## src/rtl/svc_pix_pattern_gen.sv

```systemverilog
`timescale 1ns/1ps
// ---------------------------------------------------------------------------
// svc_pix_pattern_gen
// Test-pattern pixel source. It emits pixels in raster order, with x/y, at up
// to one pixel per clock under valid/ready backpressure. Mode, colour and
// geometry are captured once per frame, so a frame never tears.
//
// Optional feature macro: SVC_PIX_PATTERN_GEN_SCROLL_EN
//   When defined, a horizontal offset advances by 1 on every frame_done.
//   The offset feeds the checker and gradient patterns, so they scroll.
//   When undefined, the offset is constant 0 and no register is built.
//
// Ports
//   clk, rst_n           clock, asynchronous active-low reset
//   enable               run request, sampled only at frame start
//   mode                 0 colour bars, 1 checker, 2 gradient, 3 solid
//   cfg_red/grn/blu      solid colour (mode 3)
//   h_visible/v_visible  active pixels per line / active lines per frame
//   m_pix_*              pixel stream out (valid/data/x/y), m_pix_ready in
//   frame_start          1-clk pulse when pixel (0,0) is loaded
//   frame_done           1-clk pulse after the last pixel of a frame handshakes
// ---------------------------------------------------------------------------
module svc_pix_pattern_gen #(
    parameter int unsigned H_WIDTH     = 12,
    parameter int unsigned V_WIDTH     = 12,
    parameter int unsigned COLOR_WIDTH = 4
) (
    input  logic                   clk,
    input  logic                   rst_n,
    input  logic                   enable,
    input  logic [1:0]             mode,
    input  logic [COLOR_WIDTH-1:0] cfg_red,
    input  logic [COLOR_WIDTH-1:0] cfg_grn,
    input  logic [COLOR_WIDTH-1:0] cfg_blu,
    input  logic [H_WIDTH-1:0]     h_visible,
    input  logic [V_WIDTH-1:0]     v_visible,
    output logic                   m_pix_valid,
    output logic [COLOR_WIDTH-1:0] m_pix_red,
    output logic [COLOR_WIDTH-1:0] m_pix_grn,
    output logic [COLOR_WIDTH-1:0] m_pix_blu,
    output logic [H_WIDTH-1:0]     m_pix_x,
    output logic [V_WIDTH-1:0]     m_pix_y,
    input  logic                   m_pix_ready,
    output logic                   frame_start,
    output logic                   frame_done
);

    localparam int unsigned HW  = H_WIDTH;
    localparam int unsigned VW  = V_WIDTH;
    localparam int unsigned CW  = COLOR_WIDTH;
    localparam int unsigned RGB = 3 * COLOR_WIDTH;

    typedef enum logic {
        ST_IDLE = 1'b0,
        ST_RUN  = 1'b1
    } state_t;

    state_t r_state;

    // Per-frame shadows of the live configuration
    logic [1:0]    r_mode;
    logic [CW-1:0] r_cfg_red;
    logic [CW-1:0] r_cfg_grn;
    logic [CW-1:0] r_cfg_blu;
    logic [HW-1:0] r_h_vis;
    logic [VW-1:0] r_v_vis;

    // Output register and the bar position of the pixel it holds
    logic          r_valid;
    logic [CW-1:0] r_red;
    logic [CW-1:0] r_grn;
    logic [CW-1:0] r_blu;
    logic [HW-1:0] r_x;
    logic [VW-1:0] r_y;
    logic [HW-1:0] r_bar_cnt;
    logic [2:0]    r_bar_idx;
    logic          r_frame_start;
    logic          r_frame_done;

    logic          w_geom_ok;
    logic          w_start_ok;
    logic          w_last_x;
    logic          w_last_y;
    logic          w_last_pix;
    logic          w_adv;
    logic          w_end_frame;
    logic          w_do_start;
    logic [HW-1:0] w_bw_m1;
    logic [HW-1:0] w_nx;
    logic [VW-1:0] w_ny;
    logic [HW-1:0] w_nbar_cnt;
    logic [2:0]    w_nbar_idx;
    logic [HW-1:0] w_offset;
    logic [HW-1:0] w_start_offset;
    logic [RGB-1:0] w_run_rgb;
    logic [RGB-1:0] w_start_rgb;

    // Colour of one pixel from the pattern rules; px is x shifted by the scroll offset
    function automatic logic [RGB-1:0] f_color(
        input logic [1:0]    md,
        input logic [CW-1:0] cr,
        input logic [CW-1:0] cg,
        input logic [CW-1:0] cb,
        input logic [2:0]    bi,
        input logic [HW-1:0] x,
        input logic [VW-1:0] y,
        input logic [HW-1:0] off
    );
        logic [HW-1:0] px;
        logic [CW-1:0] ones;
        logic [CW-1:0] r;
        logic [CW-1:0] g;
        logic [CW-1:0] b;
        px   = HW'(x + off);
        ones = '1;
        r    = '0;
        g    = '0;
        b    = '0;
        case (md)
            2'd0: begin
                r = bi[1] ? '0 : ones;
                g = bi[2] ? '0 : ones;
                b = bi[0] ? '0 : ones;
            end
            2'd1: begin
                r = (px[4] ^ y[4]) ? ones : '0;
                g = r;
                b = r;
            end
            2'd2: begin
                r = px[CW-1:0];
                g = y[CW-1:0];
                b = '0;
            end
            default: begin
                r = cr;
                g = cg;
                b = cb;
            end
        endcase
        return {r, g, b};
    endfunction

    // Frame-start qualification on the live inputs
    always_comb begin
        w_geom_ok  = (h_visible >= HW'(8)) && (v_visible != '0);
        w_start_ok = enable && w_geom_ok;
    end

    // Raster position and handshake decode; valid is always high in RUN
    always_comb begin
        w_last_x    = (r_x == HW'(r_h_vis - HW'(1)));
        w_last_y    = (r_y == VW'(r_v_vis - VW'(1)));
        w_last_pix  = w_last_x && w_last_y;
        w_adv       = (r_state == ST_RUN) && (!r_valid || m_pix_ready);
        w_end_frame = w_adv && r_valid && w_last_pix;
        w_do_start  = ((r_state == ST_IDLE) || w_end_frame) && w_start_ok;
    end

    // Next pixel position and bar tracking; the bar index saturates at 7 (black)
    always_comb begin
        w_bw_m1    = HW'((r_h_vis >> 3) - HW'(1));
        w_nx       = HW'(r_x + HW'(1));
        w_ny       = r_y;
        w_nbar_cnt = r_bar_cnt;
        w_nbar_idx = r_bar_idx;
        if (w_last_x) begin
            w_nx       = '0;
            w_ny       = VW'(r_y + VW'(1));
            w_nbar_cnt = '0;
            w_nbar_idx = '0;
        end else if (r_bar_idx != 3'd7) begin
            if (r_bar_cnt == w_bw_m1) begin
                w_nbar_cnt = '0;
                w_nbar_idx = 3'(r_bar_idx + 3'd1);
            end else begin
                w_nbar_cnt = HW'(r_bar_cnt + HW'(1));
            end
        end
    end

`ifdef SVC_PIX_PATTERN_GEN_SCROLL_EN
    logic [HW-1:0] r_offset;

    // Scroll offset: one step per completed frame
    always_ff @(posedge clk or negedge rst_n) begin
        if (!rst_n) begin
            r_offset <= '0;
        end else if (w_end_frame) begin
            r_offset <= HW'(r_offset + HW'(1));
        end
    end

    // A back-to-back frame start sees the offset it is about to get
    always_comb begin
        w_offset       = r_offset;
        w_start_offset = w_end_frame ? HW'(r_offset + HW'(1)) : r_offset;
    end
`else
    always_comb begin
        w_offset       = '0;
        w_start_offset = '0;
    end
`endif

    // Colour for the next raster pixel and for pixel (0,0) of a new frame
    always_comb begin
        w_run_rgb   = f_color(r_mode, r_cfg_red, r_cfg_grn, r_cfg_blu,
                              w_nbar_idx, w_nx, w_ny, w_offset);
        w_start_rgb = f_color(mode, cfg_red, cfg_grn, cfg_blu,
                              3'd0, '0, '0, w_start_offset);
    end

    // Control FSM, shadow capture and output register
    always_ff @(posedge clk or negedge rst_n) begin
        if (!rst_n) begin
            r_state       <= ST_IDLE;
            r_mode        <= '0;
            r_cfg_red     <= '0;
            r_cfg_grn     <= '0;
            r_cfg_blu     <= '0;
            r_h_vis       <= '0;
            r_v_vis       <= '0;
            r_valid       <= 1'b0;
            r_red         <= '0;
            r_grn         <= '0;
            r_blu         <= '0;
            r_x           <= '0;
            r_y           <= '0;
            r_bar_cnt     <= '0;
            r_bar_idx     <= '0;
            r_frame_start <= 1'b0;
            r_frame_done  <= 1'b0;
        end else begin
            r_frame_start <= 1'b0;
            r_frame_done  <= w_end_frame;
            if (w_do_start) begin
                r_state                 <= ST_RUN;
                r_mode                  <= mode;
                r_cfg_red               <= cfg_red;
                r_cfg_grn               <= cfg_grn;
                r_cfg_blu               <= cfg_blu;
                r_h_vis                 <= h_visible;
                r_v_vis                 <= v_visible;
                r_valid                 <= 1'b1;
                {r_red, r_grn, r_blu}   <= w_start_rgb;
                r_x                     <= '0;
                r_y                     <= '0;
                r_bar_cnt               <= '0;
                r_bar_idx               <= '0;
                r_frame_start           <= 1'b1;
            end else if (w_end_frame) begin
                r_state <= ST_IDLE;
                r_valid <= 1'b0;
            end else if (w_adv) begin
                r_valid               <= 1'b1;
                {r_red, r_grn, r_blu} <= w_run_rgb;
                r_x                   <= w_nx;
                r_y                   <= w_ny;
                r_bar_cnt             <= w_nbar_cnt;
                r_bar_idx             <= w_nbar_idx;
            end
        end
    end

    assign m_pix_valid = r_valid;
    assign m_pix_red   = r_red;
    assign m_pix_grn   = r_grn;
    assign m_pix_blu   = r_blu;
    assign m_pix_x     = r_x;
    assign m_pix_y     = r_y;
    assign frame_start = r_frame_start;
    assign frame_done  = r_frame_done;

endmodule

```

## config.mk

```make
export PLATFORM = asap7
export DESIGN_NAME = svc_pix_pattern_gen
export DESIGN_NICKNAME = d
export VERILOG_FILES = /design/src/rtl/svc_pix_pattern_gen.sv
export SDC_FILE = /design/constraint.sdc
export NUM_CORES = 1
export LEC_CHECK = 0
export ABC_AREA = 1
export BUFFER_PORTS_ARGS = -buffer_cell BUFx2_ASAP7_75t_R
export CAP_MARGIN = 20
export CORE_MARGIN = 1
export CORE_UTILIZATION = 42
export CORNER = TC
export CTS_BUF_LIST = BUFx16f_ASAP7_75t_R
export DETAILED_ROUTE_END_ITERATION = 12
export HOLD_SLACK_MARGIN = 3.0
export REMOVE_ABC_BUFFERS = 1
export SKIP_CTS_REPAIR_TIMING = 1
export SYNTH_ARGS = -nofsm -noshare
export SYNTH_HDL_FRONTEND = slang
export SYNTH_SLANG_ARGS = --single-unit
export TNS_END_PERCENT = 5
```

## constraint.sdc

```tcl
# times in ps, capacitances in fF
create_clock -name clk -period 480 [get_ports clk]
set_input_delay 48 -clock clk [delete_from_list [all_inputs] [get_ports clk]]
set_output_delay 48 -clock clk [all_outputs]
set_load 3 [all_outputs]
```

==> results of run 1 <==
[state kept, by name, indices dropped and copies added (netlist names)]
name / cells
r_cfg_red: 4
m_pix_grn: 4
r_h_vis: 12
r_bar_idx: 3
r_mode: 2
m_pix_valid: 1
r_bar_cnt: 12
m_pix_blu: 4
r_v_vis: 12
r_cfg_blu: 4
m_pix_x: 12
r_cfg_grn: 4
frame_done: 1
r_state: 1
m_pix_y: 12
m_pix_red: 4
frame_start: 1
[Yosys cell counts]
cell type / number / share of area [%]
NAND2x2: 7 / 0.91
BUFx2: 21 / 1.4
NOR2x1: 119 / 9.3
OR3x1: 10 / 0.78
AOI211x1: 2 / 0.31
BUFx4f: 1 / 0.10
BUFx6f: 3 / 0.39
AOI21x1: 33 / 3.4
NOR3x1: 17 / 2.4
BUFx3: 12 / 0.93
INVx2: 1 / 0.052
NAND3x2: 1 / 0.26
AO21x1: 63 / 4.9
XOR2x1: 1 / 0.16
INVx1: 116 / 4.5
AND4x1: 6 / 0.54
OA211x2: 1 / 0.10
DFFASRHQNx1: 93 / 31
NOR2x2: 4 / 0.52
OA21x2: 6 / 0.54
AO22x1: 10 / 1.2
AND3x2: 1 / 0.091
XOR2x2: 51 / 7.3
NAND3x1: 32 / 4.6
OAI21x1: 83 / 8.6
OR2x2: 2 / 0.16
AND3x1: 12 / 0.93
OA22x2: 1 / 0.13
AOI22x1: 6 / 0.78
AND5x1: 2 / 0.21
OR4x1: 1 / 0.091
OR5x1: 1 / 0.10
AND2x2: 25 / 1.9
NAND2x1: 111 / 8.6
XNOR2x2: 9 / 1.3
OAI22x1: 8 / 1.0
TIEHIx1: 1 / 0.039
INVx3: 1 / 0.065
[final cells by class]
type | count | area [um^2] | area share [%]
clock inverters | 7 | 0.8165 | 0.6197
tie cells | 93 | 4.068 | 3.088
repair buffers | 134 | 11.15 | 8.466
flip-flops and latches | 93 | 35.25 | 26.76
well taps | 120 | 3.499 | 2.656
clock buffers | 9 | 2.887 | 2.191
inverters | 118 | 5.205 | 3.951
multi-input cells | 625 | 68.86 | 52.27
[critical path: stages (launching register included)]
cell         delay [ps]
DFFASRHQNx1          81
NAND2x2              27
NOR2x2               26
XOR2x2               44
NAND2x1              18
NAND3x1              26
AOI21x1              16
NAND3x1              20
NOR2x2               24
NAND3x1              22
AOI21x1              30
BUFx6f               34
BUFx3                35
NOR2x1               14
AO21x1               17
[layer usage]
layer	vias up	track usage (%)	part of all wire, %
M7	-	0	0
M6	0	0	0
M5	0	2.017	2.4
M4	64	1.470	5.3
M3	264	17.25	50
M2	4389	20.04	42
M1	3110	-	-
[final timing paths]
| check | start | to | slack [ps] | cells past startpoint |
|---|---|---|---|---|
| setup / recovery | r_h_vis[5] | r_h_vis[0] | 14 | 14 |
| hold / removal | cfg_grn[0] | r_cfg_grn[0] | 19 | 2 |
| setup reg to reg | r_h_vis[5] | r_h_vis[0] | 14 | 14 |
| hold reg to reg | r_bar_idx[2] | r_bar_idx[2] | 67 | 1 |
| max in group asynchronous | rst_n | m_pix_red[2] | 343 | 2 |
| min in group asynchronous | rst_n | r_h_vis[7] | 26 | 1 |
[where the power goes]
| group | switching (mW) | total [mW] | leakage (nW) | internal, mW |
|---|---|---|---|---|
| logic | 0.253 | 0.444 | 74.9 | 0.191 |
| registers | 0.0451 | 0.282 | 15.3 | 0.237 |
| clock network | 0.103 | 0.239 | 5.31 | 0.136 |
| total | 0.401 | 0.965 | 95.5 | 0.564 |
[cell usage in the layout (no fill, tap or decap), types with 9 or more instances in the layout]
cell type    instances
AO22x1              10
NAND3x1             32
AND2x2              25
OR3x1               10
BUFx3               45
NOR2x1             118
TIEHIx1             93
NOR3x1              17
AOI21x1             33
BUFx2               79
AO21x1              63
BUFx6f              10
INVx1              116
OAI21x1             83
DFFASRHQNx1         93
BUFx16f              9
AND3x1              12
XNOR2x2              9
NAND2x1            110
XOR2x2              51
[cell families (layout without fill, tap and decap cells)]
logic type,Yosys count,count (layout),share of synthesized area [%]
flops,93,93,31.37
buf+inv,155,268,7.421
compound gates,213,213,21.02
other cells,1,93,0.03892
simple gates,351,351,31.43
xor+xnor,61,61,8.718
==> key figures, run 1 <==
Worst setup path
  • CP max FO: 13
  • CP Capture Type: flop
  • Critical path launch point type: flop
  • Crit Path Class: reg2reg
  • Arrival time at the worst endpoint: 495 ps
  • Worst Path Required: slightly above 500 ps

Pwr
  • Tot Pwr: 0.9652 mW
  • Max VDD drop: 3.121 mV
  • Pwr dens: 7327 nW/um^2
  • Leak: 95.53 nW

Layout
  • Non-Filler Instances: 1199
  • Fin nets: 1116
  • N_diodes: 0
  • Ratio of cells with drive above 1 in the final layout: about a quarter
  • P&R area growth vs syn: 17.23%
  • Fill cells: 1499
  • Cell area after layout: 131.7 um^2
  • Final core utilization: 49.87%

Timing
  • Final Worst Setup Slack: ~14 ps
  • Tightest Pin Transition: approximately 240 ps
  • Endpoints failing hold: 0
  • Clk_skew: approximately 4.9 ps
  • Fin crit share: 97.00%
  • Worst hold slack: 19.20 ps
  • Slew headroom: 26.35%
  • Setup TNS: 0 ps
  • Min Clock Period, post-route: 465.6 ps
  • RSZ-0062 raised after global routing: yes
  • Slew Viols, Final: 0
  • Final setup violation count: 0
  • Max Fclk: approximately 2100 MHz

Clock network
  • Longest Clk Path Bufs: 2
  • Clk sinks: just over 90
  • Worst-Skew Late Latency: 50 ps
  • Cts bufs inserted: 9
  • Clk root buf: BUFx16f
  • Clock Pin Slew Worst Setup and Hold Paths: 14 ps
  • CTS tree: built
  • H-tree levels: 3

Yosys
  • Syn_area_per_cell: 0.1286 um^2
  • Post-synthesis sequential area ratio: 31.37%
  • Yosys reg bits: 93
  • Synthesized cell area: 112.4 um^2
  • Netlist cell types: 38
  • Post-Synthesis Cells: 874
  • Syn. warnings: 1

Place
  • Detailed placement HPWL: 1828 um
  • Port bufs: 80
  • Final GP Congestion: 0.5755
  • Post-Place Setup Slack: 11.88 ps
  • Cell Area, Placed: 127.7 um^2
  • Cells after DPL: between 1000 and 1500

Drt
  • DRC Markers: 0
  • Final WL: 2292 um
  • M3 wire len: 1143 um
  • Routed len/inst: 1.912 um
  • Initial DRC Count: between 100 and 150
  • DRT Pass-1 Iters: 4
  • Vias: 7827
  • Post-route ant nets: 0
  • Wire length on M2: 970 um
  • Vias per cell: between 6 and 7
  • M4 Wirelength: approximately 120 um

Die
  • Core area: 264.2 um^2
  • Row count: 60
  • Die Area: around 340 um^2
  • IO Pins: 81
  • Initial Util: roughly 43%
  • Die width: 18.36 um
  • Chip height: 18.36 um

Job
  • Max-Cap Viols: 0

GRT
  • Vias in the first global route: around 7300
  • Tot GR Track Use: 8.378%
  • First-pass GRT wire length: around 3700 um
  • Gr ovfl total: 0
  • Largest net degree at the start of global routing: 66

Status
  • Outcome: finished clean

Min path
  • HP Class: in2reg
Note: power is estimated with default switching activity, not from simulation.
==> run 2, diff against run 1 <==
Settings changed: ABC_AREA 1 to not set.
==> run 2 against run 1 <==
Compared with the run above:
- core utilization up 0.23 points
- flip-flop and latch count unchanged
- critical path depth down 4
- clock power about the same
- combinational power down 36%
- critical endpoint is now r_bar_cnt[3]
- highest routed layer unchanged
==> key figures, run 2 <==
Clock network
  • Worst-Skew Late Latency: 50 ps (about the same)
  • Clk sinks: 93 (unchanged)
  • Clk root buf: BUFx16f
  • Clock Pin Slew Worst Setup and Hold Paths: 13 ps (-2 ps)
  • CTS tree: built
  • H-tree levels: 3 (unchanged)
  • Cts bufs inserted: 9 (unchanged)
  • Longest Clk Path Bufs: 2 (unchanged)

Yosys
  • Post-Synthesis Cells: 747 (-15%)
  • Syn_area_per_cell: 0.1356 um^2 (+5.4%)
  • Syn. warnings: 1 (unchanged)
  • Synthesized cell area: 101.3 um^2 (-9.9%)
  • Count leader, synth: DFFASRHQNx1
  • Top cells by count, synth: DFFASRHQNx1, INVx1, AO21x1
  • Area share of the largest cell type after synthesis: 34.81% (+3.4 points)
  • Synth area leaders: DFFASRHQNx1, XNOR2x2, AO21x1
  • Post-synth ARST share: 100.0% (unchanged)
  • Ys flop type: DFFASRHQNx1
  • Yosys top cell by area: DFFASRHQNx1
  • Netlist cell types: 44 (+16%)
  • Yosys reg bits: 93 (unchanged)
  • Post-synthesis sequential area ratio: 34.81% (+3.4 points)

Timing
  • Min Clock Period, post-route: 468.7 ps (+3.067 ps)
  • Setup TNS: 0 ps (unchanged)
  • Fin crit share: 97.64% (+0.64 points)
  • Endpoints failing hold: 0 (unchanged)
  • Final setup violation count: 0 (unchanged)
  • RSZ-0062 raised after global routing: no
  • Tightest Pin Transition: 142.2 ps (-93.52 ps)
  • Max Fclk: 2134 MHz (-0.65%)
  • Slew headroom: 55.57% (+29 points)
  • Clk_skew: 5.131 ps (+0.2028 ps)
  • Slew Viols, Final: 0 (unchanged)

Worst setup path
  • Crit path largest cell delay: 59 ps (-22 ps)
  • Worst Path Required: 510 ps (about the same)
  • Worst path cell trace: AND4x2 > AND4x1 > XNOR2x2 > OR5x1 > OR5x1 > OA21x2 > INVx6 > OA22x2 > AND4x1 > AO221x2
  • Crit-path slowest cell: DFFASRHQNx1
  • Reg2Reg Launch Point: r_v_vis[0]
  • CP max FO: 11 (-2)
  • CP Capture Type: flop
  • Arrival time at the worst endpoint: 499 ps (+4 ps)
  • Crit Path Class: reg2reg
  • R2R depth: 10 (-4)
  • Crit path depth: 10 (-4)
  • Critical path's top delay family: simple AND/OR/NAND/NOR gates
  • Critical path launch point type: flop
  • WP buf/inv: 1 (-1)
  • Flop2flop setup slack: 11 ps (-3 ps)
  • R2r endpoint: r_bar_cnt[3]

Place
  • Final GP Congestion: 0.5744 (-0.19%)
  • Detailed placement HPWL: 1751 um (-4.2%)
  • Port bufs: 80 (unchanged)

Layout
  • P&R area growth vs syn: 17.98%
  • Final core utilization: 50.10% (+0.23 points)
  • N_diodes: 0 (unchanged)
  • Fill cells: 1287 (-14%)
  • Commonest cells after routing, fill and taps aside: DFFASRHQNx1, TIEHIx1, BUFx2
  • Ratio of cells with drive above 1 in the final layout: 35.91% (+12 points)
  • Fin nets: 981 (-12%)

Pwr
  • Clock Power Share: 30.6% (+5.8 points)
  • Leak: 90.62 nW (-5.1%)
  • Pwr dens: 6484 nW/um^2 (-12%)
  • Sw Pwr: 0.2800 mW (-30%)
  • Sequential Power Share: 32.6% (+3.4 points)
  • Sw Share: 36.13% (-5.5 points)
  • Max VDD drop: 2.652 mV (-15%)
  • Combinational Power Share: 36.8% (-9.2 points)
  • Tot Pwr: 0.7748 mW (-20%)
  • Cell Int Power: 0.4947 mW (-12%)

Job
  • Max-Cap Viols: 0 (unchanged)

Drt
  • Initial DRC Count: 164 (+29%)
  • Vias per cell: 7.213 (+10%)
  • Vias: 7631 (-2.5%)
  • Post-route ant nets: 0 (unchanged)
  • DRC Markers: 0 (unchanged)
  • DRT Pass-1 Iters: 4 (unchanged)
  • Final WL: 2274 um (-0.79%)
  • Routed len/inst: 2.149 um (+12%)

GRT
  • Vias in the first global route: 7010 (-4.3%)
  • Tot GR Track Use: 9.056% (+0.68 points)
  • Largest net degree at the start of global routing: 55 (-17%)
  • First-pass GRT wire length: 3568 um (-3.1%)
  • Gr ovfl total: 0 (unchanged)

Die
  • Row count: 57 (-5.0%)
  • IO Pins: 81 (unchanged)
  • Chip height: 17.53 um (-4.5%)
  • Die width: 17.53 um (-4.5%)
  • Die Area: 307.3 um^2 (-8.8%)
  • Core area: 238.5 um^2 (-9.7%)
  • Initial Util: 42.47% (-0.073 points)

Min path
  • HP Class: in2async

Status
  • Outcome: finished clean
run 2: logic make-up (layout without fill, tap and decap cells):
family	count (synthesis)	after routing	share of synthesized area (%)
compound gates	214	214	23.98
xor+xnor	59	59	9.371
buf+inv	120	225	7.313
flops	93	93	34.81
other cells	1	93	0.04318
simple gates	260	260	24.49
run 2: layer usage:
layer | GRT usage, % | vias up | routed length (um)
M1 | - | 2920 | -
M2 | 22.17 | 4281 | 942
M3 | 18.29 | 368 | 1114
M4 | 1.450 | 62 | 158
M5 | 2.271 | 0 | 57
M6 | 0 | 0 | 0
M7 | 0 | - | 0
run 2: stage by stage:
| stage | setup WS, ps | hold slack (ps) | instance area (um^2) | std cells |
|---|---|---|---|---|
| finish | 11.32 | 11.83 | 119.5 | 1058 |
| CTS | -3.216 | 14.08 | 119.1 | 1055 |
| detailed placement | 0.3251 | 57.12 | 115.4 | 1039 |
| global placement | -0.4575 | 56.71 | 115.4 | 1039 |
| floorplan | -152.1 | 26.84 | 101.2 | 792 |
| global route | 0.4147 | 13.99 | 119.5 | 1058 |
run 2: power by group through the flow:
stage / clock network, mW / logic (mW) / registers, mW
3_5_place_dp: 0 / 0.285 / 0.256
5_1_grt: 0.247 / 0.299 / 0.255
2_1_floorplan: 0 / 0.211 / 0.259
6_report: 0.237 / 0.285 / 0.252
4_1_cts: 0.240 / 0.286 / 0.253
3_3_place_gp: 0 / 0.284 / 0.256
run 2: how the worst max path moves through the flow:
stage          slack [ps]       start             to
3_3_place_gp         -0.5  r_v_vis[3]    m_pix_y[11]
3_5_place_dp          0.3  r_v_vis[3]     m_pix_y[8]
6_report               11  r_v_vis[0]   r_bar_cnt[3]
5_1_grt               0.4  r_v_vis[3]   m_pix_grn[2]
2_1_floorplan        -152  r_h_vis[3]  r_bar_cnt[10]
4_1_cts                -3  r_v_vis[3]    m_pix_y[10]
run 2: area by class of cell:
type / instances / area (um^2) / share of cell area (%)
clock buffer: 9 / 2.887 / 2.416
clock inverter: 7 / 0.8019 / 0.6711
inverter: 73 / 3.281 / 2.745
multi-input combinational: 533 / 58.61 / 49.05
sequential: 93 / 35.25 / 29.50
tap: 114 / 3.324 / 2.782
tie: 93 / 4.068 / 3.404
timing repair buffer: 136 / 11.27 / 9.431
==> run 3, diff against run 2 <==
--- a/config.mk
+++ b/config.mk
@@ -12,3 +12,2 @@
 export CORNER = TC
-export CTS_BUF_LIST = BUFx16f_ASAP7_75t_R
 export DETAILED_ROUTE_END_ITERATION = 12
==> constraint.sdc (replaced) <==
# times in ps, capacitances in fF
create_clock -name clk -period 480 [get_ports clk]
set_input_delay 24 -clock clk [delete_from_list [all_inputs] [get_ports clk]]
set_output_delay 24 -clock clk [all_outputs]
set_load 3 [all_outputs]
==> run 3 against run 2 <==
Compared with the run above:
- the flow now finishes with violations (negative hold slack)
- non-clock buffer count increased by 72
- clock skew up 1.3 ps
- worst hold slack lost 18 ps
- total power down 12%
- cell count increased by 6.8%
- combinational power is 4% higher
- global-route usage hardly changed
- sequential power about the same
- fmax decreased by 0.43%
- cell area rose by 2.8%
- critical path depth unchanged
- register-to-register slack lost 2 ps
- critical path type unchanged
- critical endpoint is now r_h_vis[0]
- largest power group unchanged
==> key figures, run 3 (synthesized netlist as in run 2, its figures left out) <==
Die
  • Initial Util: 42.47% (unchanged)
  • Row count: 57 (unchanged)
  • Die Area: 307.3 um^2 (unchanged)
  • Die width: 17.53 um (unchanged)
  • IO Pins: 81 (unchanged)
  • Chip height: 17.53 um (unchanged)
  • Core area: 238.5 um^2 (unchanged)

Job
  • Max-Cap Viols: 0 (unchanged)

Clock network
  • Clk root buf: BUFx4
  • Clk sinks: 93 (unchanged)
  • H-tree levels: 3 (unchanged)
  • Cts bufs inserted: 9 (unchanged)
  • CTS tree: built
  • Longest Clk Path Bufs: 2 (unchanged)
  • Clock Pin Slew Worst Setup and Hold Paths: 31 ps (+19 ps)
  • Worst-Skew Late Latency: 70 ps (+20 ps)

Drt
  • Post-route ant nets: 0 (unchanged)
  • DRT Pass-1 Iters: 4 (unchanged)
  • Final WL: 2334 um (+2.6%)
  • Initial DRC Count: 154 (-6.1%)
  • Wire length on M2: 963 um (+2.2%)
  • M3 wire len: 1170 um (+5.0%)
  • Routed len/inst: 2.065 um (-3.9%)
  • Vias: 8008 (+4.9%)
  • Vias per cell: 7.087 (-1.7%)
  • DRC Markers: 0 (unchanged)
  • M4 Wirelength: 146 um (-7.6%)

Pwr
  • Pwr dens: 5563 nW/um^2 (-14%)
  • Leak: 92.00 nW (+1.5%)
  • Max VDD drop: 3.136 mV (+18%)

Timing
  • Endpoints failing hold: 10 (+10)
  • Fin crit share: 98.07% (+0.43 points)
  • Slew Viols, Final: 0 (unchanged)
  • Final setup violation count: 0 (unchanged)
  • Clk_skew: 6.430 ps (+1.299 ps)
  • Min Clock Period, post-route: 470.7 ps (+2.041 ps)
  • Setup TNS: 0 ps (unchanged)
  • Max Fclk: 2124 MHz (-0.43%)
  • Worst hold slack: -5.828 ps (-17.66 ps)
  • Slew headroom: 6.010% (-50 points)
  • Tightest Pin Transition: 300.8 ps (+158.6 ps)
  • RSZ-0062 raised after global routing: no

GRT
  • Tot GR Track Use: 9.013% (-0.043 points)
  • Largest net degree at the start of global routing: 73 (+33%)
  • First-pass GRT wire length: 3559 um (-0.25%)
  • Gr ovfl total: 0 (unchanged)
  • Vias in the first global route: 7093 (+1.2%)

Worst setup path
  • CP Capture Type: flop
  • Crit Path Class: reg2reg
  • CP max FO: 27 (+16)
  • R2r endpoint: r_h_vis[0]
  • Arrival time at the worst endpoint: 521 ps (+22 ps)
  • Crit path largest cell delay: 65 ps (+6 ps)
  • Crit-path slowest cell: DFFASRHQNx1
  • Flop2flop setup slack: 9 ps (-2 ps)
  • Worst Path Required: 530 ps (+20 ps)
  • Worst path cell trace: AND4x2 > AND4x1 > XNOR2x2 > OR5x1 > OR5x1 > OA21x2 > BUFx3 > BUFx4f > NAND2x1 > OA21x2
  • R2R depth: 10 (unchanged)
  • Critical path launch point type: flop
  • Reg2Reg Launch Point: r_v_vis[3]

Layout
  • N_diodes: 0 (unchanged)
  • Fin nets: 1053 (+7.3%)
  • Commonest cells after routing, fill and taps aside: BUFx2, DFFASRHQNx1, TIEHIx1
  • Commonest non-fill, non-tap cell in the layout: BUFx2
  • Ratio of cells with drive above 1 in the final layout: 40.35% (+4.4 points)
  • P&R area growth vs syn: 21.30%

Status
  • Outcome: finished with violations
  • Failing checks: negative hold slack

Min path
  • HP Class: in2async

Place
  • Port bufs: 80 (unchanged)
  • Detailed placement HPWL: 1768 um (+0.97%)
  • Final GP Congestion: 0.5802 (+1.0%)
## run 3: stage by stage
stage / utilization [%] / area, um^2 / total power [mW] / std cells / setup slack (ps)
2_1_floorplan: - / 101.2 / 0.4692 / 792 / -152.1
4_1_cts: 49.20 / 117.3 / 0.6756 / 1056 / -2.055
3_3_place_gp: 48.40 / 115.4 / 0.5406 / 1040 / 8.523
6_report: 51.51 / 122.9 / 0.6835 / 1130 / 9.284
3_5_place_dp: 48.40 / 115.4 / 0.5414 / 1040 / 7.727
5_1_grt: 51.51 / 122.9 / 0.7081 / 1130 / 0.9018
## run 3: metal layers
layer	part of all wire (%)	vias to the layer above	track usage, %
M7	0	-	0
M6	0	0	0
M5	2.3	2	2.191
M4	6.3	64	1.514
M3	50	355	18.63
M2	41	4522	21.52
M1	-	3065	-
## run 3: worst max path at each step
| stage | from | to | slack (ps) | cells past startpoint |
|---|---|---|---|---|
| finish | r_v_vis[3] | r_h_vis[0] | 9 | 10 |
| global route | r_h_vis[3] | r_bar_cnt[5] | 0.9 | 12 |
| CTS | r_v_vis[3] | r_cfg_red[1] | -2 | 10 |
| detailed placement | r_v_vis[3] | r_cfg_red[1] | 8 | 10 |
| global placement | r_v_vis[3] | r_h_vis[0] | 9 | 10 |
| floorplan | r_h_vis[3] | r_bar_cnt[10] | -152 | 10 |
## run 3: critical path, delay by kind of cell (launching register included)
kind	cells	cell delay, ps
XOR/XNOR	1	39
buffers and inverters	2	61
AND/OR/NAND/NOR	5	210
flip-flops	1	65
AO/OA/AOI/OAI	2	63
## run 3: power breakdown
| part | internal [mW] | leakage (nW) | switching (mW) |
|---|---|---|---|
| combinational | 0.152 | 73.8 | 0.145 |
| clock | 0.0499 | 2.04 | 0.0876 |
| sequential | 0.213 | 16.1 | 0.0369 |
## run 3: layout make-up
| cell class | instances | area, um^2 |
|---|---|---|
| Sequential cell | 93 | 35.25 |
| Tap cell | 114 | 3.324 |
| Clock inverter | 5 | 0.7436 |
| Tie cell | 93 | 4.068 |
| Timing Repair Buffer | 208 | 16.43 |
| Clock buffer | 11 | 1.166 |
| Fill cell | 1317 | 115.6 |
| Multi-Input combinational cell | 533 | 58.60 |
| Inverter | 73 | 3.281 |
